`src/rtl/gray_seq_pkg.sv`:
```
// Shared types, default parameters and Gray conversion helpers for the
// gray_seq_ctrl display sequencer.
package gray_seq_pkg;

  localparam int unsigned DEF_WIDTH = 4;
  localparam int unsigned DEF_DIV   = 50_000_000;

  typedef enum logic [1:0] {
    IDLE = 2'd0,
    RUN  = 2'd1,
    STEP = 2'd2
  } state_e;

  // Both helpers work on a 32-bit zero-extended value; callers truncate.
  function automatic logic [31:0] bin2gray(input logic [31:0] b);
    return b ^ (b >> 1);
  endfunction

  function automatic logic [31:0] gray2bin(input logic [31:0] g);
    logic [31:0] b;
    b[31] = g[31];
    for (int i = 30; i >= 0; i--) begin
      b[i] = b[i+1] ^ g[i];
    end
    return b;
  endfunction

endpackage

```
`src/rtl/gray_seq_ctrl_if.sv`:
```
// Link between the sequencer FSM and its prescaler: the controller enables
// and clears the divider, the divider returns a one-cycle tick.
interface gray_seq_ctrl_if;
  logic en;
  logic clr;
  logic tick;

  modport master (output en, output clr, input tick);
  modport slave  (input en, input clr, output tick);
endinterface

```
`src/rtl/gray_seq_tick.sv`:
```
// DIV-cycle prescaler with enable and synchronous clear; tick marks the
// last cycle of each DIV-cycle period while enabled.
module gray_seq_tick #(
  parameter int unsigned DIV = gray_seq_pkg::DEF_DIV
) (
  input  logic          clk,
  input  logic          rst_n,
  gray_seq_ctrl_if.slave tk
);

  localparam int unsigned CW = (DIV > 1) ? $clog2(DIV) : 1;
  localparam logic [CW-1:0] TERM = CW'(DIV - 1);

  logic [CW-1:0] cnt_q, cnt_d;
  logic          term;

  assign term    = (cnt_q == TERM);
  assign tk.tick = tk.en && term;

  always_comb begin
    cnt_d = cnt_q;
    if (tk.clr || !tk.en || term) begin
      cnt_d = '0;
    end else begin
      cnt_d = cnt_q + CW'(1);
    end
  end

  always_ff @(posedge clk or negedge rst_n) begin
    if (!rst_n) cnt_q <= '0;
    else        cnt_q <= cnt_d;
  end

endmodule

```
`src/rtl/gray_seq_ctrl.sv`:
```
// Binary counter sequencer feeding the Gray LED display: run/step/direction
// and parallel load. Define GRAY_SEQ_CHECK_EN to build the Gray consistency checker.
module gray_seq_ctrl
  import gray_seq_pkg::*;
#(
  parameter int unsigned WIDTH = DEF_WIDTH,
  parameter int unsigned DIV   = DEF_DIV
) (
  input  logic             clk,
  input  logic             rst_n,
  input  logic             run_sw,
  input  logic             dir_sw,
  input  logic             load_sw,
  input  logic             step_n,
  input  logic [WIDTH-1:0] load_val,
  output logic [WIDTH-1:0] bin_o,
  output logic [WIDTH-1:0] gray_o,
  output logic             wrap_o,
  output logic [1:0]       state_o,
  output logic             err_o
);

  localparam logic [WIDTH-1:0] ONE  = WIDTH'(1);
  localparam logic [WIDTH-1:0] MAXV = '1;

  // Two-flop synchronizers; load and step keep one extra flop for edge detect.
  logic run_m_q, run_s_q, dir_m_q, dir_s_q;
  logic load_m_q, load_s_q, load_l_q;
  logic step_m_q, step_s_q, step_l_q;
  logic load_p, step_p;

  always_ff @(posedge clk or negedge rst_n) begin
    if (!rst_n) begin
      run_m_q  <= 1'b0;
      run_s_q  <= 1'b0;
      dir_m_q  <= 1'b0;
      dir_s_q  <= 1'b0;
      load_m_q <= 1'b0;
      load_s_q <= 1'b0;
      load_l_q <= 1'b0;
      step_m_q <= 1'b1;
      step_s_q <= 1'b1;
      step_l_q <= 1'b1;
    end else begin
      run_m_q  <= run_sw;
      run_s_q  <= run_m_q;
      dir_m_q  <= dir_sw;
      dir_s_q  <= dir_m_q;
      load_m_q <= load_sw;
      load_s_q <= load_m_q;
      load_l_q <= load_s_q;
      step_m_q <= step_n;
      step_s_q <= step_m_q;
      step_l_q <= step_s_q;
    end
  end

  assign load_p = load_s_q & ~load_l_q;
  assign step_p = ~step_s_q & step_l_q;

  gray_seq_ctrl_if tk_if ();

  gray_seq_tick #(.DIV(DIV)) u_tick (
    .clk   (clk),
    .rst_n (rst_n),
    .tk    (tk_if.slave)
  );

  state_e           state_q, state_d;
  logic [WIDTH-1:0] bin_q, bin_d;
  logic [WIDTH-1:0] gray_q, gray_d;
  logic             wrap_q, wrap_d;
  logic             advance;

  // Prescaler runs only while RUN is held; a load restarts the period.
  assign tk_if.en  = (state_q == RUN) && run_s_q;
  assign tk_if.clr = load_p;

  always_comb begin
    state_d = state_q;
    advance = 1'b0;
    case (state_q)
      IDLE: begin
        if (run_s_q)     state_d = RUN;
        else if (step_p) state_d = STEP;
      end
      RUN: begin
        if (!run_s_q) state_d = IDLE;
        else          advance = tk_if.tick;
      end
      STEP: begin
        state_d = IDLE;
        advance = 1'b1;
      end
      default: state_d = IDLE;
    endcase
  end

  always_comb begin
    bin_d  = bin_q;
    wrap_d = 1'b0;
    if (load_p) begin
      bin_d = load_val;
    end else if (advance) begin
      if (dir_s_q) begin
        bin_d  = bin_q - ONE;
        wrap_d = (bin_q == '0);
      end else begin
        bin_d  = bin_q + ONE;
        wrap_d = (bin_q == MAXV);
      end
    end
    gray_d = WIDTH'(bin2gray(32'(bin_d)));
  end

  always_ff @(posedge clk or negedge rst_n) begin
    if (!rst_n) begin
      state_q <= IDLE;
      bin_q   <= '0;
      gray_q  <= '0;
      wrap_q  <= 1'b0;
    end else begin
      state_q <= state_d;
      bin_q   <= bin_d;
      gray_q  <= gray_d;
      wrap_q  <= wrap_d;
    end
  end

  assign bin_o   = bin_q;
  assign gray_o  = gray_q;
  assign wrap_o  = wrap_q;
  assign state_o = state_q;

`ifdef GRAY_SEQ_CHECK_EN
  // Decode the presented Gray value and compare it with the binary value it
  // was produced alongside, one cycle later.
  logic [WIDTH-1:0] dec_q, dec_d, bin_dly_q;
  logic             err_q, err_d;

  always_comb begin
    dec_d = WIDTH'(gray2bin(32'(gray_o)));
    err_d = err_q | (dec_q != bin_dly_q);
  end

  always_ff @(posedge clk or negedge rst_n) begin
    if (!rst_n) begin
      dec_q     <= '0;
      bin_dly_q <= '0;
      err_q     <= 1'b0;
    end else begin
      dec_q     <= dec_d;
      bin_dly_q <= bin_o;
      err_q     <= err_d;
    end
  end

  assign err_o = err_q;
`else
  assign err_o = 1'b0;
`endif

endmodule
```
`config.mk`:
```
export PLATFORM = ihp-sg13g2
export DESIGN_NAME = gray_seq_ctrl
export DESIGN_NICKNAME = d
export VERILOG_FILES = /design/src/rtl/gray_seq_pkg.sv /design/src/rtl/gray_seq_ctrl_if.sv /design/src/rtl/gray_seq_tick.sv /design/src/rtl/gray_seq_ctrl.sv
export SDC_FILE = /design/constraint.sdc
export NUM_CORES = 1
export LEC_CHECK = 0
export ABC_AREA = 0
export BUFFER_PORTS_ARGS = -buffer_cell sg13g2_buf_2
export CAP_MARGIN = 25
export CELL_PAD_IN_SITES_DETAIL_PLACEMENT = 0
export CELL_PAD_IN_SITES_GLOBAL_PLACEMENT = 2
export CORE_MARGIN = 25
export CORE_UTILIZATION = 43
export CTS_CLUSTER_DIAMETER = 200
export DETAILED_ROUTE_END_ITERATION = 10
export PLACE_DENSITY_LB_ADDON = 0.1
export SLEW_MARGIN = 0
export SYNTH_ARGS = -nofsm -noshare
export SYNTH_HDL_FRONTEND = slang
export SYNTH_SLANG_ARGS = --single-unit
```
`constraint.sdc`:
```
create_clock -name clk -period 4.3 [get_ports clk]
set_input_delay 0.215 -clock clk [delete_from_list [all_inputs] [get_ports clk]]
set_output_delay 0.215 -clock clk [all_outputs]
set_load 0.02 [all_outputs]
```
## After elaboration in Yosys (flattened, before gate mapping)

Index checks and enable logic that the tools add are counted.

| word-level totals | value |
|---|---|
| register bits | 47 |
| output and inout bits | 12 |
| word-level logic and storage cells | 50 |

| cells by class | value |
|---|---|
| $add $sub $neg | 3 |
| equal/unequal tests | 6 |
| muxes and demuxes | 13 |
| bitwise operators | 5 |
| reductions and logical operators | 8 |

Operators with widths:

| cell | count |
|---|---|
| $add 26x1->26 const B | 1 |
| $eq 26x26->1 const B | 1 |
| $mux 26 | 1 |
| $mux 4 | 3 |
| $mux 2 | 3 |
| $add 4x1->4 const B | 1 |
| $eq 4x4->1 const B | 1 |
| $logic_not 4->1 | 1 |
| $mux 1 | 4 |
| $pmux 2 s2 | 1 |
| $sub 4x1->4 const B | 1 |
| $xor 4x3->4 | 1 |
| $ne 3x3->1 const B | 1 |
| $and 1x1->1 | 2 |
| $eq 2x1->1 const B | 1 |
| $eq 2x2->1 const B | 1 |
| $logic_and 1x1->1 | 2 |
| $logic_not 2->1 | 1 |
| $logic_or 1x1->1 | 2 |
| $ne 2x2->1 const B | 1 |
| $not 1->1 | 2 |
| $pmux 1 s2 | 1 |
| $reduce_and 2->1 | 1 |
| $logic_not 1->1 | 1 |

## Depth between registers and ports, before layout

Gate-level depths: netlist of run 1.

| logic depth | value |
|---|---|
| depth after elaboration | 8 |
| depth in mapped cells | 8 |
| mapped depth without buffers | 7 |

## By module

Synthesis of run 1 repeated with hierarchy kept, for this count alone.

| unflattened totals | value |
|---|---|
| cell total of the unflattened synthesis | 217 |
| area total of the unflattened synthesis | 4,131.3 um^2 |

By module, submodules not included:

| module | instances | cells each | area each (um^2) | seq. area each (um^2) |
|---|---|---|---|---|
| gray_seq_tick | 1 | 149 | 2,654.5 | 1,273.7 |
| gray_seq_ctrl | 1 | 68 | 1,476.8 | 979.8 |

## Worst setup path after synthesis of run 1

No wires, ideal clock.

| path | value |
|---|---|
| path type | register to register |
| from | register u_tick.cnt_q[0] |
| to | register u_tick.cnt_q[23] |
| library setup time | 0.120 ns |
| arrival | 1.249 ns |
| data required time | 4.180 ns |
| slack | 2.931 ns |
| cell stages (with the launch flop) | 9 |
| buffers on the path | 1 |
| clock period less this slack | 1.369 ns |
| cells stage by stage | dfrbpq_1 and4_2 nand4_1 nor2_2 and3_1 buf_4 nand4_1 xor2_1 nor2_2 |

| between the ends | value |
|---|---|
| longest elaborated chain between the ends | 3 |
| elaborated cells on any way between the ends | 4 |

Ends and longest elaborated chain:

| what | RTL line | RTL |
|---|---|---|
| from (decl) | gray_seq_tick.sv:14 | `logic [CW-1:0] cnt_q, cnt_d;` |
| from (signal assigned) | gray_seq_tick.sv:31 | `else cnt_q <= cnt_d;` |
| parallel branches: the longest is 2 deep, another holds $add 26x1->26 | -- |  |
| $mux 26 * | gray_seq_tick.sv:22 | `if (tk.clr \|\| !tk.en \|\| term) begin` |
| via u_tick.cnt_d[23] | gray_seq_tick.sv:14 |  |

Mark *: on every way through the listed nets, which the timed path passes.
A chain may end at the register's enable or synchronous reset.

## Worst setup path in the final report of run 1

Ends and elaborated chain as after synthesis.

==> summary.md, run 1 <==
| Metric | Value |
|---|---|
| Vias after detailed routing | 1341 |
| Worst slew margin | 0.888 |
| H-tree levels | 3 |
| Logic pwr share | 0.069 |
| Clock sinks | 46 |
| Setup TNS Final | 0 ns |
| Overflow after GRT | 0 |
| Top cells by area, synth | dfrbpq_1, xor2_1, nor2_1, xnor2_1, nand2_1 |
| Die Y | 144 um |
| Pre-CTS setup slack | 2.75 ns |
| Area grow syn2layout | 9.11% |
| Core Rows | 24 |
| Area leader, netlist | dfrbpq_1 |
| Pwr dens | 200 mW/mm2 |
| Reg2Reg Depth | 7 |
| CP max-delay cell | nand4_1 |
| Least-Margin Pin Slew | 0.281 ns |
| IO Pins | 22 |
| Number of global-route vias before repair | 1497 |
| Pre-antenna DRT Iters | 4 |
| Distinct cells, synth | 26 |
| Post-CTS sizing | 0 |
| Nets@finish | 243 |
| Die Span X | 144 um |
| Critical path data required time | 4.41 ns |
| VDD IR max | 1.64 mV |
| Worst hold slack | 0.0729 ns |
| Synthesized Nets | 208 |
| Initial antenna violation count | 0 |
| First-pass GRT wire length | 9210 um |
| Detailed Route Iter0 Violations | 60 |
| Setup crit end kind | flip-flop |
| # hold bufs at CTS | 0 |
| Setup slack after layout | 2.76 ns |
| Crit path DAT | 1.65 ns |
| Clock slew at reported path FFs | 0.04 ns |
| Gp weighted congestion | 0.478 |
| Most common cell after layout, fill and taps aside | dfrbpq_1 |
| Final Hold Viols | 0 |
| Max Fanout on Critical Path | 6 |
| Crit path cell chain | and4_2, nand4_1, nor2_2, and3_1, nand4_1, xor2_1, nor2_2 |
| Fraction of layout cells with a size suffix above 1 | 0.142 |
| Critical path class | flip-flop to flip-flop |
| Tap Count | 0 |
| Core area | 0.00845 mm2 |
| Drt drc | 0 |
| Final Setup Violations | 0 |
| Share of the synthesized area in the top cell type | 0.596 |
| Post-CTS setup buffers | 0 |
| CTS tree | built |
| Flop pwr share | 0.730 |
| Routed len/inst | 23.6 um |
| Filler cells | 495 |
| CP peak stage delay | 0.28 ns |
| Hpwl dp | 4270 um |
| Clock tree root buffer cell | buf_4 |
| Via density | 5.76 |
| Switch share | 0.156 |
| Maxcap violations | 0 |
| Power Internal | 696 uW |
| Multi-input logic area | 0.00143 mm2 |
| Cells after Synth | 198 |
| Clock Skew | 0.00327 ns |
| Ant diodes | 0 |
| Clk pwr share | 0.201 |
| CTS Buf Count | 9 |
| Critical path startpoint category | flip-flop |
| Drt total wl | 5490 um |
| # placed instances | 222 |
| Commonest non-fill, non-tap cells in the layout | dfrbpq_1, nor2_1, xor2_1, buf_2, nand2_1 |
| LEAKAGE | 0.286 uW |
| Period minus WS final | 1.54 ns |
| Register area share after synthesis | 0.596 |
| Final ANT Viol Nets | 0 |
| Max-fanout violation count | 0 |
| Max Slew Vio Count | 0 |
| Hold WC Path Type | input pin to flip-flop |
| Clock latency at the later pin of the worst-skew pair | 0.22 ns |
| Status | finished clean |
| Hold path depth | 1 |
| Crit share post-route | 0.359 |
| YS warnings | 1 |
| FF/Latch Area | 0.00225 mm2 |
| RSZ-0062 raised after global routing | false |
| P_sw | 129 uW |
| Die ar. | 0.0207 mm2 |
| Largest net degree at the start of global routing | 9 |
| Post-Syn Area | 0.00378 mm2 |
| Mean Syn Cell Area | 19.1 um2 |
| I/O Buffers | 20 |
| Starting Density | 0.448 |
| Final non-filler cell total | 233 |
| Total GRT Usage | 0.0409 |
| FF+latch count, synth | 46 |
| Max Freq | 648 MHz |
| Max clock buf depth | 2 |
[power groups by stage]
stage               sequential (uW)  clock [uW]  combinational [uW]
global route                    604         189                63.9
finish                          603         166                57.1
detailed placement              609           0                58.5
floorplan                       616           0                24.6
global placement                609           0                58.0
CTS                             603         171                58.7
[path summary, 6_finish.rpt]
| kind | endpoint | slack [ns] | from |
|---|---|---|---|
| worst max-delay path | u_tick.cnt_q[23]$_DFF_PN0_ | 2.76 | u_tick.cnt_q[0]$_DFF_PN0_ |
| worst min-delay path | load_m_q$_DFF_PN0_ | 0.07 | load_sw |
| worst max register to register | u_tick.cnt_q[23]$_DFF_PN0_ | 2.76 | u_tick.cnt_q[0]$_DFF_PN0_ |
| worst min register to register | step_s_q$_DFF_PN1_ | 0.20 | step_m_q$_DFF_PN1_ |
| max in group asynchronous | u_tick.cnt_q[2]$_DFF_PN0_ | 3.31 | rst_n |
| min in group asynchronous | gray_o[2]$_DFF_PN0_ | 0.18 | rst_n |
[cells in the mapped netlist]
cell type  count
a21oi_1        4
and2_1         2
and3_1         3
and4_1         1
and4_2         1
buf_1          5
buf_4          1
dfrbpq_1      46
inv_1          7
mux2_1         2
nand2_1       16
nand2b_1       2
nand3_1       11
nand4_1        5
nor2_1        34
nor2_2         2
nor2b_1        5
nor3_1         2
nor4_1         2
nor4_2         1
o21ai_1        7
or2_1          1
or4_1          1
tielo          1
xnor2_1       14
xor2_1        22
[routing by layer]
layer / vias up / global-route usage / wire, um / part of all wire
Metal1: 746 / - / - / -
Metal2: 580 / 0.101 / 2900 / 0.53
Metal3: 15 / 0.0663 / 2550 / 0.46
Metal4: 0 / 0 / 39 / 0.0071
Metal5: - / 0 / 0 / 0
[area by class of cell]
type	instances	share of cell area
multi-input cells	138	0.347
clock buffers	9	0.0316
clock inverters	2	0.00264
inverters	7	0.00923
repair buffers	30	0.0615
flip-flops and latches	46	0.546
tie cells	1	0.00176
[cell families after synthesis]
kind of cell,count (synthesis),share of synthesized area
AO/OA/AOI/OAI,11,0.0264
flip-flops,46,0.596
buffers and inverters,13,0.0235
XOR/XNOR,36,0.138
other,1,0.00192
AND/OR/NAND/NOR,89,0.205
multiplexers,2,0.00959
[metrics by stage]
step	power, uW	cell area [um2]	util
after floorplan	640	3780	-
after global placement	667	3990	0.472
after detailed placement	668	3990	0.472
after CTS	833	4130	0.489
after global routing	857	4130	0.489
final	825	4130	0.489
[sequential cells by signal, indices dropped and copies added (netlist names)]
name and cells:
u_tick.cnt_q 26, bin_o 4, gray_o 3, state_o 2, dir_m_q 1, dir_s_q 1, load_l_q 1, load_m_q 1
load_s_q 1, run_m_q 1, run_s_q 1, step_l_q 1, step_m_q 1, step_s_q 1, wrap_o 1
[worst max-delay path, delay by kind of cell, from the launching register on]
family / cells / cell delay (ns)
AND/OR/NAND/NOR: 6 / 1.06
flip-flops: 1 / 0.23
XOR/XNOR: 1 / 0.13
Power figures use the tool's default switching activity.
==> run 2, diff against run 1 <==
Settings changed: CORE_UTILIZATION 43 to 36.
Clock period 4.3 ns to 1.4 ns, I/O delays scaled along.
==> summary.md, run 2 (synthesis results as in run 1) <==
| Metric | Value |
|---|---|
| Number of global-route vias before repair | 1597 (+6.7%) |
| R2r startpoint | u_tick.cnt_q[22]$_DFF_PN0_ |
| Pwr dens | 572 mW/mm2 (+190%) |
| CTS Buf Count | 9 (unchanged) |
| Critical path class | flip-flop to flip-flop |
| Crit path DAT | 1.45 ns (-0.20 ns) |
| Worst slew margin | 0.893 (+0.00560) |
| Initial antenna violation count | 0 (unchanged) |
| Drt drc | 0 (unchanged) |
| Hold WC Path Type | input pin to flip-flop |
| Reg2Reg Depth | 8 (+1) |
| Fraction of layout cells with a size suffix above 1 | 0.185 (+0.0436) |
| Switch share | 0.161 (+0.00463) |
| Period minus WS final | 1.35 ns (-0.198 ns) |
| I/O Buffers | 20 (unchanged) |
| Least-Margin Pin Slew | 0.267 ns (-0.0140 ns) |
| Gp weighted congestion | 0.481 (+0.77%) |
| Status | finished clean |
| Tap Count | 0 (unchanged) |
| Critical path data required time | 1.51 ns (-2.90 ns) |
| P_sw | 413 uW (+220%) |
| Final Hold Viols | 0 (unchanged) |
| Overflow after GRT | 0 (unchanged) |
| Final ANT Viol Nets | 0 (unchanged) |
| Drt total wl | 6140 um (+12%) |
| Pre-antenna DRT Iters | 4 (unchanged) |
| Detailed Route Iter0 Violations | 53 (-12%) |
| LEAKAGE | 0.365 uW (+28%) |
| Total GRT Usage | 0.0383 (-0.00255) |
| Max clock buf depth | 2 (unchanged) |
| Crit share post-route | 0.961 (+0.602) |
| IO Pins | 22 (unchanged) |
| VDD IR max | 3.92 mV (+140%) |
| Via density | 5.60 (-2.7%) |
| Die Span X | 153 um (+6.1%) |
| Hpwl dp | 4580 um (+7.4%) |
| Worst Hold End | bin_o[3]$_DFF_PN0_ |
| Clk pwr share | 0.202 (about the same) |
| Starting Density | 0.378 (-0.0695) |
| Ant diodes | 0 (unchanged) |
| Filler cells | 605 (+22%) |
| Vias after detailed routing | 1512 (+13%) |
| Logic pwr share | 0.077 (+0.008) |
| Reg-to-reg endpoint | gray_o[2]$_DFF_PN0_ |
| Max reg flops | 26 (unchanged) |
| Final Setup Violations | 0 (unchanged) |
| Max Freq | 743 MHz (+15%) |
| Clock slew at reported path FFs | 0.05 ns (about the same) |
| Power Internal | 2150 uW (+210%) |
| Clock latency at the later pin of the worst-skew pair | 0.23 ns (about the same) |
| Min-Delay Startpoint | load_val[3] |
| Core Rows | 26 (+8.3%) |
| Core area | 0.0100 mm2 (+18%) |
| Max Fanout on Critical Path | 3 (-3) |
| Hold path depth | 3 (+2) |
| Max-fanout violation count | 0 (unchanged) |
| Final core occ | 0.448 (-0.0405) |
| Most common cell after layout, fill and taps aside | dfrbpq_1 |
| H-tree levels | 3 (unchanged) |
| Die ar. | 0.0233 mm2 (+12%) |
| Total power | 2570 uW (+210%) |
| Clock tree root buffer cell | buf_4 |
| Setup TNS Final | 0 ns (unchanged) |
| Clock Skew | 0.00462 ns (+0.00135 ns) |
| Critical path startpoint category | flip-flop |
| Routed len/inst | 22.7 um (-3.5%) |
| CTS tree | built |
| Max Slew Vio Count | 0 (unchanged) |
| Die Y | 153 um (+6.1%) |
| Flop pwr share | 0.721 (-0.009) |
| FF-to-FF setup slack | 0.05 ns (-2.70 ns) |
| Most flops, register | u_tick.cnt_q |
| Maxcap violations | 0 (unchanged) |
| Setup crit end kind | flip-flop |
| RSZ-0062 raised after global routing | true |
| First-pass GRT wire length | 9960 um (+8.2%) |
| Worst hold slack | 0.0393 ns (-0.0336 ns) |
| FF/Latch Area | 0.00226 mm2 (+0.16%) |
| Nets@finish | 280 (+15%) |
| Multi-input logic area | 0.00147 mm2 (+2.7%) |
| Largest net degree at the start of global routing | 9 (unchanged) |
| Area grow syn2layout | 18.5% |
| Commonest non-fill, non-tap cells in the layout | dfrbpq_1, buf_1, nor2_1, buf_2, xor2_1 |
| Clock sinks | 46 (unchanged) |
run 2: what timing repair did:
action / 4_1_cts / 5_1_grt
pin swaps: 1 / 16
hold buffers: 4 / 0
resized for setup: 0 / 15
setup buffers: 1 / 11
cloned: 0 / 0
hold endpoints to repair: 4 / 0
setup endpoints to repair: 3 / 28
run 2: how the worst max path moves through the flow:
stage | start | to
finish | u_tick.cnt_q[22]$_DFF_PN0_ | gray_o[2]$_DFF_PN0_
floorplan | u_tick.cnt_q[0]$_DFF_PN0_ | u_tick.cnt_q[23]$_DFF_PN0_
CTS | u_tick.cnt_q[8]$_DFF_PN0_ | u_tick.cnt_q[23]$_DFF_PN0_
global route | u_tick.cnt_q[22]$_DFF_PN0_ | gray_o[2]$_DFF_PN0_
global placement | u_tick.cnt_q[23]$_DFF_PN0_ | gray_o[1]$_DFF_PN0_
detailed placement | u_tick.cnt_q[23]$_DFF_PN0_ | gray_o[1]$_DFF_PN0_
run 2: worst max-delay path, stage by stage (launching register included):
cell and delay [ns]:
dfrbpq_1 0.19, nand4_1 0.13, or4_1 0.22, nor4_2 0.14
buf_2 0.14, o21ai_1 0.07, xor2_1 0.13, xnor2_1 0.12
o21ai_1 0.08
run 2: power by group through the flow:
stage / clock [uW] / combinational, uW / sequential (uW)
after floorplan: 0 / 75.5 / 1890
after global routing: 596 / 222 / 1850
final: 519 / 197 / 1850
after global placement: 0 / 189 / 1870
after CTS: 544 / 198 / 1850
after detailed placement: 0 / 190 / 1870
run 2: layout make-up:
cell class / instances / area share
sequential: 46 / 0.504
multi-input combinational: 138 / 0.328
timing repair buffer: 67 / 0.126
clock buffer: 9 / 0.0291
inverter: 7 / 0.00850
clock inverter: 2 / 0.00243
tie: 1 / 0.00162
run 2: per-stage QoR:
step	setup WS, ns	cells	instance area (um2)
after floorplan	0.0308	198	3780
after global placement	0.0140	243	4140
after detailed placement	-0.0194	243	4140
after CTS	0.0109	259	4360
after global routing	-0.0611	270	4480
final	0.0543	270	4480
run 2: metal layers:
layer | vias up | wire (um) | global-route usage
Metal1 | 825 | - | -
Metal3 | 6 | 2880 | 0.0657
Metal5 | - | 0 | 0
Metal4 | 0 | 24 | 0
Metal2 | 681 | 3240 | 0.0902
==> run 3, diff against run 2 <==
Settings changed: CORE_UTILIZATION 36 to 29.
==> summary.md, run 3 (synthesis results as in run 1) <==
| Metric | Value |
|---|---|
| Area grow syn2layout | 17.8% |
| Drt total wl | 6130 um (-0.13%) |
| Max-fanout violation count | 0 (unchanged) |
| Setup slack after layout | 0.00598 ns (-0.0483 ns) |
| Pre-CTS setup slack | -0.0768 ns (-0.0574 ns) |
| Setup crit end kind | flip-flop |
| Critical path class | flip-flop to flip-flop |
| Final Setup Violations | 0 (unchanged) |
| LEAKAGE | 0.514 uW (+41%) |
| Vias after detailed routing | 1424 (-5.8%) |
| Die ar. | 0.0270 mm2 (+16%) |
| Max reg flops | 26 (unchanged) |
| Worst hold slack | 0.0341 ns (-0.00523 ns) |
| Initial antenna violation count | 0 (unchanged) |
| Max clock buf depth | 2 (unchanged) |
| # placed instances | 238 (-2.1%) |
| H-tree levels | 3 (unchanged) |
| Max Fanout on Critical Path | 4 (+1) |
| Crit path cell chain | nand4_1, or4_1, nor4_2, buf_2, o21ai_1, xnor2_1, xnor2_1, o21ai_1 |
| Status | finished clean |
| Most flops, register | u_tick.cnt_q |
| Pwr dens | 577 mW/mm2 (+0.75%) |
| Core area | 0.0125 mm2 (+25%) |
| Most common cell after layout, fill and taps aside | dfrbpq_1 |
| Max layer used | Metal4 |
| Largest net degree at the start of global routing | 9 (unchanged) |
| Final core occ | 0.357 (-0.0906) |
| Fraction of layout cells with a size suffix above 1 | 0.199 (+0.0141) |
| Nets@finish | 276 (-1.4%) |
| Largest delay share family, worst path | simple AND/OR/NAND/NOR gates |
| Tap Count | 0 (unchanged) |
| Commonest non-fill, non-tap cells in the layout | dfrbpq_1, nor2_1, buf_1, buf_2, xor2_1 |
| CTS Buf Count | 9 (unchanged) |
| Final non-filler cell total | 266 (-1.5%) |
| Via density | 5.35 (-4.4%) |
| Drt drc | 0 (unchanged) |
| Overflow after GRT | 0 (unchanged) |
| Routed len/inst | 23.0 um (+1.4%) |
| First-pass GRT wire length | 9950 um (-0.14%) |
| Clock sinks | 46 (unchanged) |
| WL Metal2 | 3400 um (+4.9%) |
| I/O Buffers | 20 (unchanged) |
| Crit path DAT | 1.50 ns (+0.05 ns) |
| VDD IR max | 3.74 mV (-4.7%) |
| Clock slew at reported path FFs | 0.05 ns (about the same) |
| Clock Skew | 0.00411 ns (-0.000516 ns) |
| DR WL Metal3 | 2710 um (-5.8%) |
| CTS tree | built |
| Die Span X | 164 um (+7.7%) |
| RSZ-0062 raised after global routing | true |
| Hold WC Path Type | input pin to flip-flop |
| Hpwl dp | 4640 um (+1.1%) |
| Max Freq | 717 MHz (-3.5%) |
| Clock tree root buffer cell | buf_4 |
| Crit share post-route | 0.996 (+0.0345) |
| Final ANT Viol Nets | 0 (unchanged) |
| CP max-delay cell | or4_1 |
| Die Y | 164 um (+7.7%) |
| Core Rows | 29 (+12%) |
| Number of global-route vias before repair | 1599 (+0.13%) |
| IO Pins | 22 (unchanged) |
| Final Hold Viols | 0 (unchanged) |
| Max Slew Vio Count | 0 (unchanged) |
| Total GRT Usage | 0.0340 (-0.00438) |
| Clock latency at the later pin of the worst-skew pair | 0.23 ns (about the same) |
| Starting Density | 0.303 (-0.0749) |
| Pre-antenna DRT Iters | 4 (unchanged) |
| CP peak stage delay | 0.22 ns (about the same) |
| Buf/Inv on CP | 1 (unchanged) |
| Maxcap violations | 0 (unchanged) |
| Gp weighted congestion | 0.484 (+0.46%) |
| Critical path startpoint category | flip-flop |
| Least-Margin Pin Slew | 0.297 ns (+0.0294 ns) |
| Worst slew margin | 0.882 (-0.0117) |
| Detailed Route Iter0 Violations | 70 (+32%) |
| Period minus WS final | 1.39 ns (+0.0483 ns) |
| Ant diodes | 0 (unchanged) |
| Routed wl Metal4 | 23 um (-4.2%) |
| Critical path data required time | 1.50 ns (about the same) |
## run 3: changes by cell type in the layout (fill, tap and decap cells not counted), moves of 2 or more
cell      change
nand2_1       +2
a21oi_2       -2
nand2_2       -2
dfrbpq_2      +8
buf_1         -7
a21oi_1       +2
dfrbpq_1      -8
## run 3: cell type report
class / count / area [um2]
timing repair buffer: 63 / 555
sequential: 46 / 2270
clock buffer: 9 / 131
fill: 821 / 8010
multi-input combinational: 138 / 1440
clock inverter: 2 / 10.9
inverter: 7 / 38.1
tie: 1 / 7.26
## run 3: per-layer routing
metal / up-vias / GRT usage
Metal1: 817 / -
Metal5: - / 0
Metal2: 599 / 0.0835
Metal3: 8 / 0.0554
Metal4: 0 / 0
## run 3: final timing paths
path                                         endpoint  depth (start not counted)  slack (ns)                  startpoint
setup / recovery                  gray_o[2]$_DFF_PN0_                          8       0.006  u_tick.cnt_q[22]$_DFF_PN0_
hold / removal                     bin_o[3]$_DFF_PN0_                          3        0.03                 load_val[3]
setup reg to reg                  gray_o[2]$_DFF_PN0_                          8       0.006  u_tick.cnt_q[22]$_DFF_PN0_
hold reg to reg                     run_s_q$_DFF_PN0_                          0        0.20           run_m_q$_DFF_PN0_
max in group asynchronous          bin_o[0]$_DFF_PN0_                          3        0.93                       rst_n
min in group asynchronous  u_tick.cnt_q[10]$_DFF_PN0_                          1        0.06                       rst_n
## run 3: timing repair
item,in CTS,in global routing
resized for setup,5,11
setup buffers,1,11
endpoints found under the hold margin,4,1
pin swaps,6,7
hold buffers,4,1
setup endpoints to repair,5,17
## run 3: power breakdown
group | switching, uW | internal [uW] | total (uW)
combinational | 107 | 84.8 | 192
clock | 287 | 241 | 528
sequential | 26.0 | 1820 | 1850
## run 3: metrics by stage
stage	total power (uW)	setup TNS [ns]	instance area (um2)
global route	2670	-0.205	4460
detailed placement	2060	-0.173	4110
floorplan	1970	0	3780
CTS	2600	0	4330
global placement	2060	0	4110
finish	2570	0	4460
## run 3: worst reg2reg max path, stage delays in order (launching register included)
cell and delay (ns):
dfrbpq_2 0.20, nand4_1 0.16, or4_1 0.22, nor4_2 0.09
buf_2 0.13, o21ai_1 0.08, xnor2_1 0.16, xnor2_1 0.13
o21ai_1 0.10
